$ cat config.mk
export PLATFORM = asap7
export DESIGN_NAME = led_loss_stretcher_mc
export DESIGN_NICKNAME = d
export VERILOG_FILES = /design/src/rtl/led_loss_stretcher_mc_pkg.sv /design/src/rtl/led_loss_stretcher_mc_chan.sv /design/src/rtl/led_loss_stretcher_mc.sv
export SDC_FILE = /design/constraint.sdc
export NUM_CORES = 1
export LEC_CHECK = 0
export ABC_AREA = 1
export BUFFER_PORTS_ARGS = -buffer_cell BUFx3_ASAP7_75t_R
export CAP_MARGIN = 40
export CORE_MARGIN = 1
export CORE_UTILIZATION = 55
export CORNER = BC
export CTS_BUF_LIST = BUFx4_ASAP7_75t_R
export CTS_CLUSTER_DIAMETER = 25
export DETAILED_ROUTE_END_ITERATION = 7
export GPL_TIMING_DRIVEN = 0
export HOLD_SLACK_MARGIN = 8.0
export PLACE_DENSITY = 0.85
export SYNTH_ARGS = -nofsm -noshare
export SYNTH_HDL_FRONTEND = slang
export SYNTH_SLANG_ARGS = --single-unit
$ cat constraint.sdc
# times in ps, capacitances in fF
create_clock -name CLK -period 215 [get_ports CLK]
set_input_delay 10.75 -clock CLK [delete_from_list [all_inputs] [get_ports CLK]]
set_output_delay 10.75 -clock CLK [all_outputs]
set_load 0.5 [all_outputs]
$ cat src/rtl/led_loss_stretcher_mc_pkg.sv
// Shared definitions for the multi-channel signal-loss LED stretcher.
// Holds the default timing parameters, the per-channel state encoding and
// a helper that sizes the counters used for the prescaler, the blink divider
// and the hold timer.
package led_loss_stretcher_mc_pkg;

  // Defaults for a 54 MHz front-panel clock
  localparam int DEF_N_CH     = 4;
  localparam int DEF_CLK_KHZ  = 54000;
  localparam int DEF_OFF_MS   = 100;
  localparam int DEF_BLINK_MS = 250;
  localparam int DEF_CNT_W    = 8;

  // Channel states; the unused code 2'd3 is steered back to S_OFF
  typedef enum logic [1:0] {
    S_OFF  = 2'd0,
    S_ON   = 2'd1,
    S_HOLD = 2'd2
  } chan_state_e;

  // Bits needed for a counter running 0..modulus-1, never less than one
  function automatic int cntWidth(input int modulus);
    return (modulus > 1) ? $clog2(modulus) : 1;
  endfunction

endpackage

$ cat src/rtl/led_loss_stretcher_mc_chan.sv
// One channel of the loss stretcher.
// Runs the OFF/ON/HOLD state machine, times the minimum LED-off hold in
// millisecond ticks and keeps a saturating count of loss events.
// Ports:
//   clk_i       system clock
//   rst_ni      asynchronous reset, active low
//   sigS_i      synchronized lock/valid for this channel
//   blinkEn_i   1 = blink the LED while the signal is present
//   phase_i     shared blink phase
//   tick_i      1 ms pulse
//   cntClr_i    synchronous clear of the loss counter
//   led_o       registered LED drive, 1 = lit
//   lossCnt_o   saturating loss-event counter
module led_loss_stretcher_mc_chan
  import led_loss_stretcher_mc_pkg::*;
#(
  parameter int OFF_MS = DEF_OFF_MS,
  parameter int CNT_W  = DEF_CNT_W
) (
  input  logic             clk_i,
  input  logic             rst_ni,
  input  logic             sigS_i,
  input  logic             blinkEn_i,
  input  logic             phase_i,
  input  logic             tick_i,
  input  logic             cntClr_i,
  output logic             led_o,
  output logic [CNT_W-1:0] lossCnt_o
);

  localparam int TW = $clog2(OFF_MS + 1);
  localparam logic [TW-1:0]    HOLD_LAST = TW'(OFF_MS - 1);
  localparam logic [CNT_W-1:0] CNT_MAX   = '1;
  localparam logic [CNT_W-1:0] CNT_ONE   = CNT_W'(1);

  chan_state_e      state_q, state_d;
  logic [TW-1:0]    holdCnt_q, holdCnt_d;
  logic [CNT_W-1:0] lossCnt_q, lossCnt_d;
  logic             led_q, led_d;
  logic             lossEvent;

  // The hold timer only advances on ticks seen while already in S_HOLD, so a
  // tick landing in the entry cycle is not counted; the hold therefore lasts
  // between (OFF_MS-1) and OFF_MS full milliseconds. sigS_i is looked at
  // again only on the final tick. A loss event wins over a coincident clear.
  always_comb begin
    state_d   = state_q;
    holdCnt_d = holdCnt_q;
    lossCnt_d = cntClr_i ? '0 : lossCnt_q;
    led_d     = 1'b0;
    lossEvent = 1'b0;

    case (state_q)
      S_OFF: begin
        if (sigS_i) state_d = S_ON;
      end
      S_ON: begin
        led_d = blinkEn_i ? phase_i : 1'b1;
        if (!sigS_i) begin
          state_d   = S_HOLD;
          holdCnt_d = '0;
          lossEvent = 1'b1;
        end
      end
      S_HOLD: begin
        if (tick_i) begin
          if (holdCnt_q == HOLD_LAST) begin
            state_d = sigS_i ? S_ON : S_OFF;
          end else begin
            holdCnt_d = holdCnt_q + 1'b1;
          end
        end
      end
      default: begin
        state_d = S_OFF;
      end
    endcase

    if (lossEvent) begin
      if (cntClr_i) begin
        lossCnt_d = CNT_ONE;
      end else if (lossCnt_q != CNT_MAX) begin
        lossCnt_d = lossCnt_q + 1'b1;
      end
    end
  end

  // State, timer, counter and the registered LED drive
  always_ff @(posedge clk_i or negedge rst_ni) begin
    if (!rst_ni) begin
      state_q   <= S_OFF;
      holdCnt_q <= '0;
      lossCnt_q <= '0;
      led_q     <= 1'b0;
    end else begin
      state_q   <= state_d;
      holdCnt_q <= holdCnt_d;
      lossCnt_q <= lossCnt_d;
      led_q     <= led_d;
    end
  end

  assign led_o     = led_q;
  assign lossCnt_o = lossCnt_q;

endmodule

$ cat src/rtl/led_loss_stretcher_mc.sv
// Multi-channel signal-loss indicator for the tuner front panel.
// Synchronizes the per-channel lock inputs, derives a 1 ms tick and a shared
// blink phase, and runs one stretcher channel per LED so that even a single
// cycle dropout blanks the LED for a visible time.
// Ports:
//   CLK        system clock
//   RST        asynchronous reset, active low
//   SIGNAL_IN  per-channel lock/valid, asynchronous to CLK
//   BLINK_EN   per-channel blink enable while the signal is present
//   CNT_CLR    synchronous clear of all loss counters
//   LED        registered LED drives, 1 = lit
//   LOSS_CNT   loss counters, channel k at [k*CNT_W +: CNT_W]
module led_loss_stretcher_mc
  import led_loss_stretcher_mc_pkg::*;
#(
  parameter int N_CH     = DEF_N_CH,
  parameter int CLK_KHZ  = DEF_CLK_KHZ,
  parameter int OFF_MS   = DEF_OFF_MS,
  parameter int BLINK_MS = DEF_BLINK_MS,
  parameter int CNT_W    = DEF_CNT_W
) (
  input  logic                  CLK,
  input  logic                  RST,
  input  logic [N_CH-1:0]       SIGNAL_IN,
  input  logic [N_CH-1:0]       BLINK_EN,
  input  logic                  CNT_CLR,
  output logic [N_CH-1:0]       LED,
  output logic [N_CH*CNT_W-1:0] LOSS_CNT
);

  localparam int PW = cntWidth(CLK_KHZ);
  localparam int BW = cntWidth(BLINK_MS);
  localparam logic [PW-1:0] PRE_LAST   = PW'(CLK_KHZ - 1);
  localparam logic [BW-1:0] BLINK_LAST = BW'(BLINK_MS - 1);

  logic [N_CH-1:0] syncStage1_q;
  logic [N_CH-1:0] sigSync_q;
  logic [PW-1:0]   preCnt_q, preCnt_d;
  logic [BW-1:0]   blinkCnt_q, blinkCnt_d;
  logic            phase_q, phase_d;
  logic            tick;

  // Two-flop synchronizer per channel
  always_ff @(posedge CLK or negedge RST) begin
    if (!RST) begin
      syncStage1_q <= '0;
      sigSync_q    <= '0;
    end else begin
      syncStage1_q <= SIGNAL_IN;
      sigSync_q    <= syncStage1_q;
    end
  end

  // Free-running millisecond prescaler and the blink divider it feeds;
  // the phase flips on every BLINK_MS-th tick
  assign tick = (preCnt_q == PRE_LAST);

  always_comb begin
    preCnt_d   = tick ? '0 : preCnt_q + 1'b1;
    blinkCnt_d = blinkCnt_q;
    phase_d    = phase_q;
    if (tick) begin
      if (blinkCnt_q == BLINK_LAST) begin
        blinkCnt_d = '0;
        phase_d    = ~phase_q;
      end else begin
        blinkCnt_d = blinkCnt_q + 1'b1;
      end
    end
  end

  always_ff @(posedge CLK or negedge RST) begin
    if (!RST) begin
      preCnt_q   <= '0;
      blinkCnt_q <= '0;
      phase_q    <= 1'b0;
    end else begin
      preCnt_q   <= preCnt_d;
      blinkCnt_q <= blinkCnt_d;
      phase_q    <= phase_d;
    end
  end

  // One stretcher per channel
  for (genvar k = 0; k < N_CH; k++) begin : gChan
    led_loss_stretcher_mc_chan #(
      .OFF_MS (OFF_MS),
      .CNT_W  (CNT_W)
    ) uChan (
      .clk_i     (CLK),
      .rst_ni    (RST),
      .sigS_i    (sigSync_q[k]),
      .blinkEn_i (BLINK_EN[k]),
      .phase_i   (phase_q),
      .tick_i    (tick),
      .cntClr_i  (CNT_CLR),
      .led_o     (LED[k]),
      .lossCnt_o (LOSS_CNT[k*CNT_W +: CNT_W])
    );
  end

endmodule

After elaboration in Yosys (flattened, before gate mapping)
Index checks and enable logic that the tools add are counted.
- flip-flop bits (word level): 105
- input bits: 11
- output and inout port bits: 36
- word-level logic and storage cells: 161
- $add $sub $neg: 10
- equal/unequal tests: 38
- multiplexer cells: 74
- bitwise operators: 1
- reduce and logical (&&, ||, !) cells: 17
- operators by type and width (operator ; number):
    $mux W8 ; 17
    $mux W7 ; 12
    $pmux W7 S2 ; 4
    $add A8 B1 Y8 const B ; 5
    $mux W2 ; 16
    $ne A2 B2 Y1 const B ; 16
    $ne A8 B8 Y1 const B ; 4
    $reduce_and A4 Y1 ; 8
    $add A7 B1 Y7 const B ; 4
    $eq A7 B7 Y1 const B ; 4
    $pmux W2 S3 ; 4
    $mux W1 ; 20
    $add A16 B1 Y16 const B ; 1
    $eq A16 B16 Y1 const B ; 1
    $mux W16 ; 1
    $eq A2 B1 Y1 const B ; 4
    $eq A2 B2 Y1 const B ; 4
    $eq A8 B8 Y1 const B ; 1
    $logic_not A2 Y1 ; 4
    $ne A2 B1 Y1 const B ; 4
    $reduce_bool A2 Y1 ; 4
    $reduce_and A2 Y1 ; 1
    $not A1 Y1 ; 1

Logic depth before layout (Yosys ltp)
Gate-level depths: netlist (run 1).
- depth after elaboration: 4
- depth in mapped cells: 9
- mapped depth without buffers: 9

Cells and area by module
A second synthesis (run 1) with hierarchy kept.
- cells, all modules: 766
- area total of the unflattened synthesis: 101.069 sq um
- by module, submodules not included (module ; instances ; cells an instance ; area an instance (sq um) ; sequential area each (sq um)):
    led_loss_stretcher_mc_chan at gChan[0].uChan ... ; 3 ; 138 ; 17.948 ; 6.823
    led_loss_stretcher_mc ; 1 ; 210 ; 29.087 ; 12.510
    led_loss_stretcher_mc_chan at gChan[3].uChan ; 1 ; 142 ; 18.138 ; 6.823

Worst setup path after synthesis (run 1)
Ideal clock, no wire load.
- kind: register to register
- start: reg preCnt_q[13]
- end: reg gChan[2].uChan.state_q[1]
- setup time: 15.4 ps
- arrival time: 182.8 ps
- required time: 199.6 ps
- setup slack: 16.8 ps
- cell stages (with the launch flop): 10
- buffers on the path: 0
- period minus slack after synthesis: 198.2 ps
- cells stage by stage: DFFASRHQNx1 -> INVx2 -> NOR2x2 -> NAND2x2 -> NOR2x2 -> NAND2x2 -> AOI21x1 -> NAND2x2 -> NAND2x1 -> NAND2x1
- longest elaborated chain between the ends: 3
- ends and longest elaborated chain (item ; RTL line ; RTL):
    from (decl) ; led_loss_stretcher_mc.sv:38 ; logic [PW-1:0] preCnt_q, preCnt_d;
    from (signal assigned) ; led_loss_stretcher_mc.sv:78 ; preCnt_q <= preCnt_d;
    $eq A16 B16 Y1 ; led_loss_stretcher_mc.sv:56 ; assign tick = (preCnt_q == PRE_LAST);
    $ne A2 B2 Y1 (no source line) ; -- ;
    $reduce_and A4 Y1 (no source line) ; -- ;
    to (signal assigned) ; led_loss_stretcher_mc_chan.sv:96 ; state_q <= state_d;
    to (decl) ; led_loss_stretcher_mc_chan.sv:36 ; chan_state_e state_q, state_d;
Every way passes these cells.
A chain may end at the register's enable or synchronous reset.

Final worst setup path (run 1)
- start: reg preCnt_q[0]
- end: reg preCnt_q[10]
- longest elaborated chain between the ends: 2
- elaborated cells on any way between the ends: 3
- classes of those cells: 1 x add/sub; 1 x eq/ne; 1 x mux
- ends and longest elaborated chain (item ; RTL line ; RTL):
    $add A16 B1 Y16 / $eq A16 B16 Y1 (equally long branches) ; led_loss_stretcher_mc.sv:59, led_loss_stretcher_mc.sv:56 ;
    $mux W16 * ; led_loss_stretcher_mc.sv:59 ; preCnt_d = tick ? '0 : preCnt_q + 1'b1;
    via preCnt_d[10] ; led_loss_stretcher_mc.sv:38 ;
Mark *: on every way through the listed nets, which the timed path passes. The rest lies on a longest branch.

==> results of run 1 <==
## flip-flops by register name (all words and copies together) (netlist names)
register	flops
blinkCnt_q	8
gChan.uChan.holdCnt_q	28
gChan.uChan.led_o	4
gChan.uChan.lossCnt_o	32
gChan.uChan.state_q	8
phase_q	1
preCnt_q	16
sigSync_q	4
syncStage1_q	4
## critical path: stages (launching register included)
cell and delay, ps:
DFFASRHQNx1 56, NOR2x2 16, NAND2x2 18, INVx2 9, NAND2x1 17, NOR2x1 27, NAND3x1 21, XOR2x2 28
## power breakdown
part	total (mW)	internal, mW	switching [mW]	leakage (nW)
combinational	1.04	0.378	0.659	46.8
clock	0.394	0.125	0.269	1.18
sequential	0.707	0.600	0.107	11.0
## cells by family (layout without fill, tap and decap cells)
logic type	after synthesis	in the layout
DFF	105	105
and+or+nand+nor	355	356
AOI/OAI and AO/OA	128	128
xor gates and xnor gates	19	19
buffers and inverters	144	264
other	1	105
## synthesized netlist by cell type
cell,n,area (um^2)
AND2x2,11,0.9623
AND2x4,1,0.1458
AND3x1,35,3.062
AND4x1,6,0.6124
AO21x1,33,2.887
AOI21x1,30,3.499
AOI221x1,1,0.2041
BUFx2,8,0.5832
BUFx3,1,0.08748
BUFx4f,1,0.1166
BUFx6f,1,0.1458
DFFASRHQNx1,105,39.80
INVx1,126,5.511
INVx2,7,0.4082
NAND2x1,139,12.16
NAND2x2,12,1.750
NAND3x1,27,4.330
NAND3x2,3,0.8748
NOR2x1,89,7.786
NOR2x2,10,1.458
NOR3x1,12,1.925
OA211x2,3,0.3499
OA21x2,18,1.837
OAI21x1,43,5.016
OR2x2,3,0.2624
OR3x1,3,0.2624
OR4x1,4,0.4082
TIEHIx1,1,0.04374
XOR2x2,19,3.047
## layout make-up
type	instances	area, um^2	area share
multi-input cells	503	53.04	0.4486
flip-flops and latches	105	39.80	0.3366
repair buffers	104	9.083	0.07682
inverters	133	5.934	0.05018
tie cells	105	4.593	0.03884
well taps	98	2.858	0.02417
clock inverters	7	1.079	0.009125
plain buffers	11	0.9331	0.007891
clock buffers	9	0.9185	0.007768
## through the flow
stage	total power, mW	setup slack, ps
after floorplan	1.526	16.79
after global placement	1.659	-2.297
after detailed placement	1.672	-3.823
after CTS	2.097	0.1131
after global routing	2.221	0.7327
final	2.139	8.544
## layer usage
layer / track usage / part of all wire / vias up
M1: - / - / 2680
M2: 0.1951 / 0.37 / 3646
M3: 0.1763 / 0.52 / 288
M4: 0.02951 / 0.082 / 42
M5: 0.01745 / 0.022 / 0
M6: 0 / 0 / 0
M7: 0 / 0 / -
## worst min path at each step
stage / from / endpoint / slack [ps] / cells after the start
after global placement: SIGNAL_IN[0] / syncStage1_q[0] / 11 / 1
after detailed placement: SIGNAL_IN[2] / syncStage1_q[2] / 11 / 1
after floorplan: RST / blinkCnt_q[0] / -6 / 0
final: RST / gChan[2].uChan.lossCnt_o[6] / 7 / 5
after CTS: BLINK_EN[3] / gChan[3].uChan.led_o / 8 / 6
after global routing: BLINK_EN[2] / gChan[2].uChan.led_o / 9 / 6
## what timing repair did
item	CTS	global route
hold buffers	44	1
gates cloned	0	1
pin swaps	3	4
gates resized for setup	0	3
setup buffers	4	8
endpoints found under the hold margin	90	1
setup endpoints to repair	7	23
==> impl_metrics.env, run 1 <==
export IMPL_max_freq_ghz=4.844
export IMPL_drtIter0Drc=122
export IMPL_dp_cells=1001
export IMPL_synth_fa_ha_area_frac=0
export IMPL_rr_startpoint="preCnt_q[0]"
export IMPL_final_core_util=0.6674
export IMPL_outcome="finished, final reports clean"
export IMPL_synth_cell_types=29
export IMPL_cp_required_ps=253
export IMPL_die_h_um=15.45
export IMPL_stdcell_count=1075
export IMPL_clock_sinks=105
export IMPL_fp_row_count=49
export IMPL_cp_start_kind="flop"
export IMPL_power_density_nw_per_um2=18090
export IMPL_critPathArrivalTime_ps=244
export IMPL_drcViolationCount=0
export IMPL_synth_avg_cell_area_um2=0.1324
export IMPL_rsz0062_at_grt="false"
export IMPL_dpl_hpwl_mm=1.188
export IMPL_syn_inst=752
export IMPL_fin_setup_tns_ps=0
export IMPL_grt_start_max_net_pins=53
export IMPL_io_buffers=45
export IMPL_synth_comb_area_leader="simple AND/OR/NAND/NOR gates"
export IMPL_grt_pass1_vias=6312
export IMPL_m4WireLength_um=134
export IMPL_vias_per_cell=6.192
export IMPL_peakVddDrop_mv=7.032
export IMPL_io_pins=47
export IMPL_critPathCapture="preCnt_q[10]"
export IMPL_layout_commonest_cell="NAND2x1"
export IMPL_drt_wirelength_per_cell_um=1.513
export IMPL_timing_final_max_slew_violations=0
export IMPL_wl_m2_um=610
export IMPL_antenna_left=0
export IMPL_root_buffer="BUFx4"
export IMPL_path_max_fanout=5
export IMPL_ys_seq_area_frac=0.3999
export IMPL_layout_nets=983
export IMPL_reg2reg_depth=7
export IMPL_clock_path_buffers=2
export IMPL_worst_pin_slew_ps=82.94
export IMPL_diodes=0
export IMPL_clk_pin_slew_ps=28
export IMPL_place_area_um2=111.5
export IMPL_cts_tree="done"
export IMPL_path_class="flop to flop"
export IMPL_gp_congestion=0.5750
export IMPL_reg2reg_to="preCnt_q[10]"
export IMPL_clock_latency_ps=52
export IMPL_vias=6656
export IMPL_fin_skew_ps=5.806
export IMPL_final_design_area_no_fill_um2=118.2
export IMPL_post_synth_xor_area_fraction=0.03061
export IMPL_synth_compound_area_frac=0.1386
export IMPL_drt_pass1_iterations=4
export IMPL_syn_to_final_growth_pct=18.79
export IMPL_synth_area_um2=99.54
export IMPL_min_path_type="primary input to asynchronous set/reset pin"
export IMPL_timing_hold_violations_final=0
export IMPL_cts_htree_levels=3
export IMPL_totalWireLength_mm=1.627
export IMPL_crit_start="preCnt_q[0]"
export IMPL_fillCellCount=902
export IMPL_die_area_um2=238.8
export IMPL_yosysWarnings=1
export IMPL_wl_m3_um=844
export IMPL_layout_common_cells="138 x NAND2x1, 125 x INVx1, 105 x DFFASRHQNx1, 105 x TIEHIx1, 89 x NOR2x1"
export IMPL_setup_viol_count_final=0
export IMPL_grt_usage=0.08578
export IMPL_leakagePower_nw=58.96
export IMPL_ys_ff_latch=105
export IMPL_hold_worst_slack_ps=7.296
export IMPL_slew_headroom=0.7408
export IMPL_grt_overflow=0
export IMPL_layout_drive_gt1_share=0.2262
export IMPL_worst_r2r_setup_slack_ps=9
export IMPL_grt_pass1_wl_mm=2.754
export IMPL_end_kind="flop"
export IMPL_start_util=0.5618
export IMPL_period_minus_slack_ps=206.5
export IMPL_dieWidth_um=15.45
export IMPL_yosys_area_share_simple=0.3617
export IMPL_maxCapViolations=0
export IMPL_cts_buffers=9
export IMPL_finalCritPeriodShare=0.9603
export IMPL_core_um2=177.2
(Power assumes the default switching activity.)
==> run 2: changes to the inputs <==
==> constraint.sdc (replaced) <==
# times in ps, capacitances in fF
create_clock -name CLK -period 215 [get_ports CLK]
set_input_delay 21.5 -clock CLK [delete_from_list [all_inputs] [get_ports CLK]]
set_output_delay 21.5 -clock CLK [all_outputs]
set_load 0.5 [all_outputs]
==> run 2 against run 1 <==
Count of clock-buffer cells in the layout did not move; core utilization is essentially flat; sequential power down 0.6%; first-iteration DRC count down 22%; wire length is essentially flat; sequential share of layout area hardly changed; critical endpoint is now gChan[3].uChan.holdCnt_q[5]; largest power group unchanged; highest routed layer unchanged.
==> impl_metrics.env, run 2 (synthesis results as in run 1) <==
export IMPL_clock_latency_ps=54
export IMPL_timing_hold_violations_final=0
export IMPL_worst_r2r_setup_slack_ps=9
export IMPL_period_minus_slack_ps=206.4
export IMPL_power_density_nw_per_um2=18370
export IMPL_io_pins=47
export IMPL_root_buffer="BUFx4"
export IMPL_diodes=0
export IMPL_drcViolationCount=0
export IMPL_path_max_fanout=8
export IMPL_end_kind="flop"
export IMPL_clock_path_buffers=2
export IMPL_drtIter0Drc=95
export IMPL_place_ws_ps=-3.823
export IMPL_grt_usage=0.08564
export IMPL_io_buffers=45
export IMPL_critical_path_buf_inv_count=1
export IMPL_antenna_left=0
export IMPL_drt_pass1_iterations=4
export IMPL_vias_per_cell=6.162
export IMPL_path_class="flop to flop"
export IMPL_reg2reg_to="gChan[3].uChan.holdCnt_q[5]"
export IMPL_vias=6618
export IMPL_min_path_type="primary input to asynchronous set/reset pin"
export IMPL_rr_startpoint="gChan[3].uChan.state_q[0]"
export IMPL_finalCritPeriodShare=0.9602
export IMPL_cts_htree_levels=3
export IMPL_layout_common_cells="138 x NAND2x1, 125 x INVx1, 105 x DFFASRHQNx1, 105 x TIEHIx1, 89 x NOR2x1"
export IMPL_fillCellCount=903
export IMPL_worst_pin_slew_ps=75.50
export IMPL_rsz0062_at_grt="false"
export IMPL_critPathSlowestCell="DFFASRHQNx1"
export IMPL_clk_pin_slew_ps=28
export IMPL_layout_nets=982
export IMPL_cp_slowest_stage_delay_ps=58
export IMPL_fin_skew_ps=5.235
export IMPL_core_um2=177.2
export IMPL_cp_required_ps=252
export IMPL_syn_to_final_growth_pct=18.81
export IMPL_outcome="finished, final reports clean"
export IMPL_dieWidth_um=15.45
export IMPL_dpl_hpwl_mm=1.188
export IMPL_setup_viol_count_final=0
export IMPL_die_area_um2=238.8
export IMPL_fin_ws_ps=8.551
export IMPL_timing_final_max_slew_violations=0
export IMPL_peakVddDrop_mv=7.029
export IMPL_layout_drive_gt1_share=0.2254
export IMPL_place_area_um2=111.5
export IMPL_drt_wirelength_per_cell_um=1.514
export IMPL_cts_tree="done"
export IMPL_critPathArrivalTime_ps=243
export IMPL_final_design_area_no_fill_um2=118.3
export IMPL_grt_pass1_vias=6274
export IMPL_cp_cell_sequence="INVx2 > NOR2x2 > OAI21x1 > NAND2x2 > NAND3x2 > NOR2x1 > NOR2x1"
export IMPL_fp_row_count=49
export IMPL_cts_buffers=9
export IMPL_gp_congestion=0.5750
export IMPL_leakagePower_nw=59.21
export IMPL_layout_commonest_cell="NAND2x1"
export IMPL_path_common_cell="NOR2x1"
export IMPL_grt_overflow=0
export IMPL_cp_start_kind="flop"
export IMPL_maxCapViolations=0
export IMPL_reg2reg_depth=7
export IMPL_start_util=0.5618
export IMPL_totalWireLength_mm=1.626
export IMPL_grt_start_max_net_pins=53
export IMPL_cp_top_family="simple AND/OR/NAND/NOR gates"
export IMPL_slew_headroom=0.7641
export IMPL_max_freq_ghz=4.844
export IMPL_largest_reg_flops=32
export IMPL_grt_pass1_wl_mm=2.750
export IMPL_hold_worst_slack_ps=7.439
export IMPL_clock_sinks=105
export IMPL_die_h_um=15.45
==> run 2: timing repair <==
action / in CTS / in global routing
hold buffers: 37 / 1
endpoints found under the setup margin: 7 / 23
resized for setup: 0 / 3
setup buffers: 4 / 14
gates cloned: 0 / 1
endpoints found under the hold margin: 68 / 1
pin swaps: 3 / 4
==> run 2: through the flow <==
step	instances	total power, mW	setup TNS (ps)	util
2_1_floorplan	856	1.526	0	-
3_3_place_gp	999	1.659	-5.595	0.6258
3_5_place_dp	1001	1.672	-10.56	0.6294
4_1_cts	1058	2.093	0	0.6582
5_1_grt	1074	2.256	0	0.6675
6_report	1074	2.172	0	0.6675
==> run 2: final cells by class <==
class                   count  area, um^2  area share
repair buffers            103       9.098     0.07693
tie cells                 105       4.593     0.03884
multi-input cells         503       53.04      0.4485
plain buffers              11      0.9331    0.007891
clock buffers               9      0.9185    0.007767
clock inverters             7       1.079    0.009123
well taps                  98       2.858     0.02416
flip-flops and latches    105       39.80      0.3366
inverters                 133       5.934     0.05018
==> run 2: worst register-to-register path, stage delays in order, from the launching register on <==
cell	delay, ps
DFFASRHQNx1	58
INVx2	18
NOR2x2	20
OAI21x1	15
NAND2x2	22
NAND3x2	33
NOR2x1	17
NOR2x1	9
==> run 2: metal layers <==
layer  wire length, um  global-route usage  up-vias
M4                 131             0.02902       44
M7                   0                   0        -
M6                   0                   0        0
M5                  39             0.01847        0
M1                   -                   -     2678
M3                 841              0.1751      270
M2                 614              0.1954     3626
==> run 2: power by group <==
group | switching, mW | total, mW | internal, mW
clock | 0.269 | 0.394 | 0.125
combinational | 0.668 | 1.07 | 0.406
sequential | 0.103 | 0.703 | 0.600
total | 1.04 | 2.17 | 1.13
==> run 2: worst max path at each step <==
stage,from,endpoint,slack [ps],depth (start not counted)
after floorplan,preCnt_q[13],gChan[2].uChan.state_q[1],17,9
after global placement,preCnt_q[13],gChan[2].uChan.state_q[1],-2,9
after detailed placement,preCnt_q[13],gChan[3].uChan.state_q[1],-4,9
after CTS,gChan[0].uChan.state_q[1],gChan[0].uChan.holdCnt_q[4],0.1,7
after global routing,preCnt_q[0],preCnt_q[10],0.9,7
final,gChan[3].uChan.state_q[0],gChan[3].uChan.holdCnt_q[5],9,7
==> run 3: changes to the inputs <==
--- a/config.mk
+++ b/config.mk
@@ -16,7 +16,7 @@
 export DETAILED_ROUTE_END_ITERATION = 7
 export GPL_TIMING_DRIVEN = 0
 export HOLD_SLACK_MARGIN = 8.0
-export PLACE_DENSITY = 0.85
+export PLACE_DENSITY_LB_ADDON = 0.15
 export SYNTH_ARGS = -nofsm -noshare
 export SYNTH_HDL_FRONTEND = slang
 export SYNTH_SLANG_ARGS = --single-unit
==> run 3 against run 2 <==
Worst setup slack better by 0.23 ps; sequential share of layout area up 0.25 points; fmax up 0.11%; critical path depth unchanged; final area down 0.75%; cell count down 0.93%; count of clock-buffer cells in the layout up 2; sequential cell count unchanged; core utilization down 0.50 points.
==> impl_metrics.env, run 3 (synthesis results as in run 1) <==
export IMPL_core_um2=177.2
export IMPL_combPwrFrac=0.488
export IMPL_crit_start="gChan[3].uChan.state_q[0]"
export IMPL_diodes=0
export IMPL_fin_skew_ps=4.037
export IMPL_start_util=0.5618
export IMPL_timing_hold_violations_final=0
export IMPL_critPathCapture="gChan[3].uChan.holdCnt_q[5]"
export IMPL_drt_pass1_iterations=4
export IMPL_cts_buffers=9
export IMPL_die_area_um2=238.8
export IMPL_final_core_util=0.6624
export IMPL_syn_to_final_growth_pct=17.91
export IMPL_cp_slowest_stage_delay_ps=58
export IMPL_rr_startpoint="gChan[3].uChan.state_q[0]"
export IMPL_clock_path_buffers=2
export IMPL_vias=6696
export IMPL_fin_ws_ps=8.779
export IMPL_path_common_cell="NOR2x1"
export IMPL_power_share_switching=0.4796
export IMPL_grt_start_max_net_pins=43
export IMPL_dieWidth_um=15.45
export IMPL_cp_cell_sequence="INVx2 > NOR2x2 > OAI21x1 > NAND2x2 > NAND3x2 > NOR2x1 > NOR2x1"
export IMPL_rsz0062_at_grt="false"
export IMPL_power_density_nw_per_um2=18390
export IMPL_min_path_type="primary input to flop"
export IMPL_stdcell_count=1064
export IMPL_drtIter0Drc=146
export IMPL_slew_headroom=0.7396
export IMPL_reg2reg_to="gChan[3].uChan.holdCnt_q[5]"
export IMPL_worst_r2r_setup_slack_ps=9
export IMPL_cts_tree="done"
export IMPL_fin_setup_tns_ps=0
export IMPL_drcViolationCount=0
export IMPL_pwr_share_seq=0.326
export IMPL_critPathArrivalTime_ps=243
export IMPL_clk_pin_slew_ps=23
export IMPL_switchingPower_mw=1.035
export IMPL_antenna_left=0
export IMPL_timing_final_max_slew_violations=0
export IMPL_fp_row_count=49
export IMPL_leakagePower_nw=58.56
export IMPL_final_design_area_no_fill_um2=117.4
export IMPL_dp_cells=1001
export IMPL_place_area_um2=111.5
export IMPL_layout_drive_gt1_share=0.2184
export IMPL_p_clk_frac=0.187
export IMPL_reg2reg_depth=7
export IMPL_grt_overflow=0
export IMPL_end_kind="flop"
export IMPL_setup_viol_count_final=0
export IMPL_max_freq_ghz=4.849
export IMPL_layout_common_cells="137 x NAND2x1, 126 x INVx1, 105 x DFFASRHQNx1, 105 x TIEHIx1, 88 x NOR2x1"
export IMPL_io_buffers=45
export IMPL_place_ws_ps=-3.083
export IMPL_clock_latency_ps=51
export IMPL_grt_usage=0.08916
export IMPL_path_class="flop to flop"
export IMPL_peakVddDrop_mv=7.479
export IMPL_period_minus_slack_ps=206.2
export IMPL_drt_wirelength_per_cell_um=1.592
export IMPL_vias_per_cell=6.293
export IMPL_finalCritPeriodShare=0.9592
export IMPL_clock_sinks=105
export IMPL_root_buffer="BUFx4"
export IMPL_cp_start_kind="flop"
export IMPL_grt_pass1_vias=6553
export IMPL_layout_nets=972
export IMPL_outcome="finished, final reports clean"
export IMPL_totalWireLength_mm=1.694
export IMPL_die_h_um=15.45
export IMPL_cts_htree_levels=3
export IMPL_grt_pass1_wl_mm=2.899
export IMPL_path_max_fanout=8
export IMPL_internal_power_mw=1.123
export IMPL_critPathSlowestCell="DFFASRHQNx1"
export IMPL_maxCapViolations=0
export IMPL_cp_required_ps=252
export IMPL_io_pins=47
export IMPL_gp_congestion=0.5796
export IMPL_worst_pin_slew_ps=83.34
export IMPL_layout_commonest_cell="NAND2x1"
export IMPL_dpl_hpwl_mm=1.266
export IMPL_largest_reg_flops=32
## run 3: changes by cell type in the layout (fill, tap and decap cells not counted), sizes merged
cell	before	now
BUF	123	115
INV	138	137
CKINVDC	2	1
## run 3: worst min-delay path by stage
stage,from,to,depth (start not counted)
floorplan,RST,blinkCnt_q[0],0
global placement,SIGNAL_IN[1],syncStage1_q[1],1
detailed placement,SIGNAL_IN[0],syncStage1_q[0],1
CTS,BLINK_EN[1],gChan[1].uChan.led_o,5
global route,CNT_CLR,gChan[2].uChan.lossCnt_o[7],4
finish,BLINK_EN[2],gChan[2].uChan.led_o,5
## run 3: through the flow
stage | power, mW | hold slack [ps]
after floorplan | 1.526 | 4.597
final | 2.158 | 10.35
after global routing | 2.237 | 8.946
after detailed placement | 1.680 | 21.72
after global placement | 1.656 | 21.75
after CTS | 2.134 | 8.220
## run 3: power groups by stage
stage          sequential (mW)  clock [mW]  combinational [mW]
2_1_floorplan            0.711           0               0.816
3_3_place_gp             0.720           0               0.936
3_5_place_dp             0.722           0               0.958
4_1_cts                  0.707       0.409                1.02
5_1_grt                  0.710       0.428                1.10
6_report                 0.703       0.403                1.05
## run 3: metal layers
layer,part of all wire,routed length (um),up-vias,track usage
M1,-,-,2658,-
M2,0.38,646,3754,0.1984
M3,0.54,912,248,0.1909
M4,0.061,104,36,0.02576
M5,0.018,31,0,0.01762
M6,0,0,0,0
M7,0,0,-,0
## run 3: worst max-delay path: cells and delay by family (launching register included)
kind                   cells  cell delay, ps
AOI/OAI and AO/OA          1              16
and+or+nand+nor            5              99
DFF                        1              58
buffers and inverters      1              18
## run 3: what timing repair did
action,CTS,global route
pin swaps,3,2
setup buffers,7,5
gates cloned,0,1
setup endpoints to repair,7,23
hold buffers,33,1
hold endpoints to repair,50,1
gates resized for setup,0,4
## run 3: cell type report
class                      instances  area (um^2)
fill                             935        59.81
clock inverter                     5       0.6998
multi-input combinational        503        53.16
tap                               98        2.858
sequential                       105        39.80
tie                              105        4.593
timing repair buffer              93        8.281
buffer                            11       0.9331
inverter                         133        5.919
clock buffer                      11        1.123
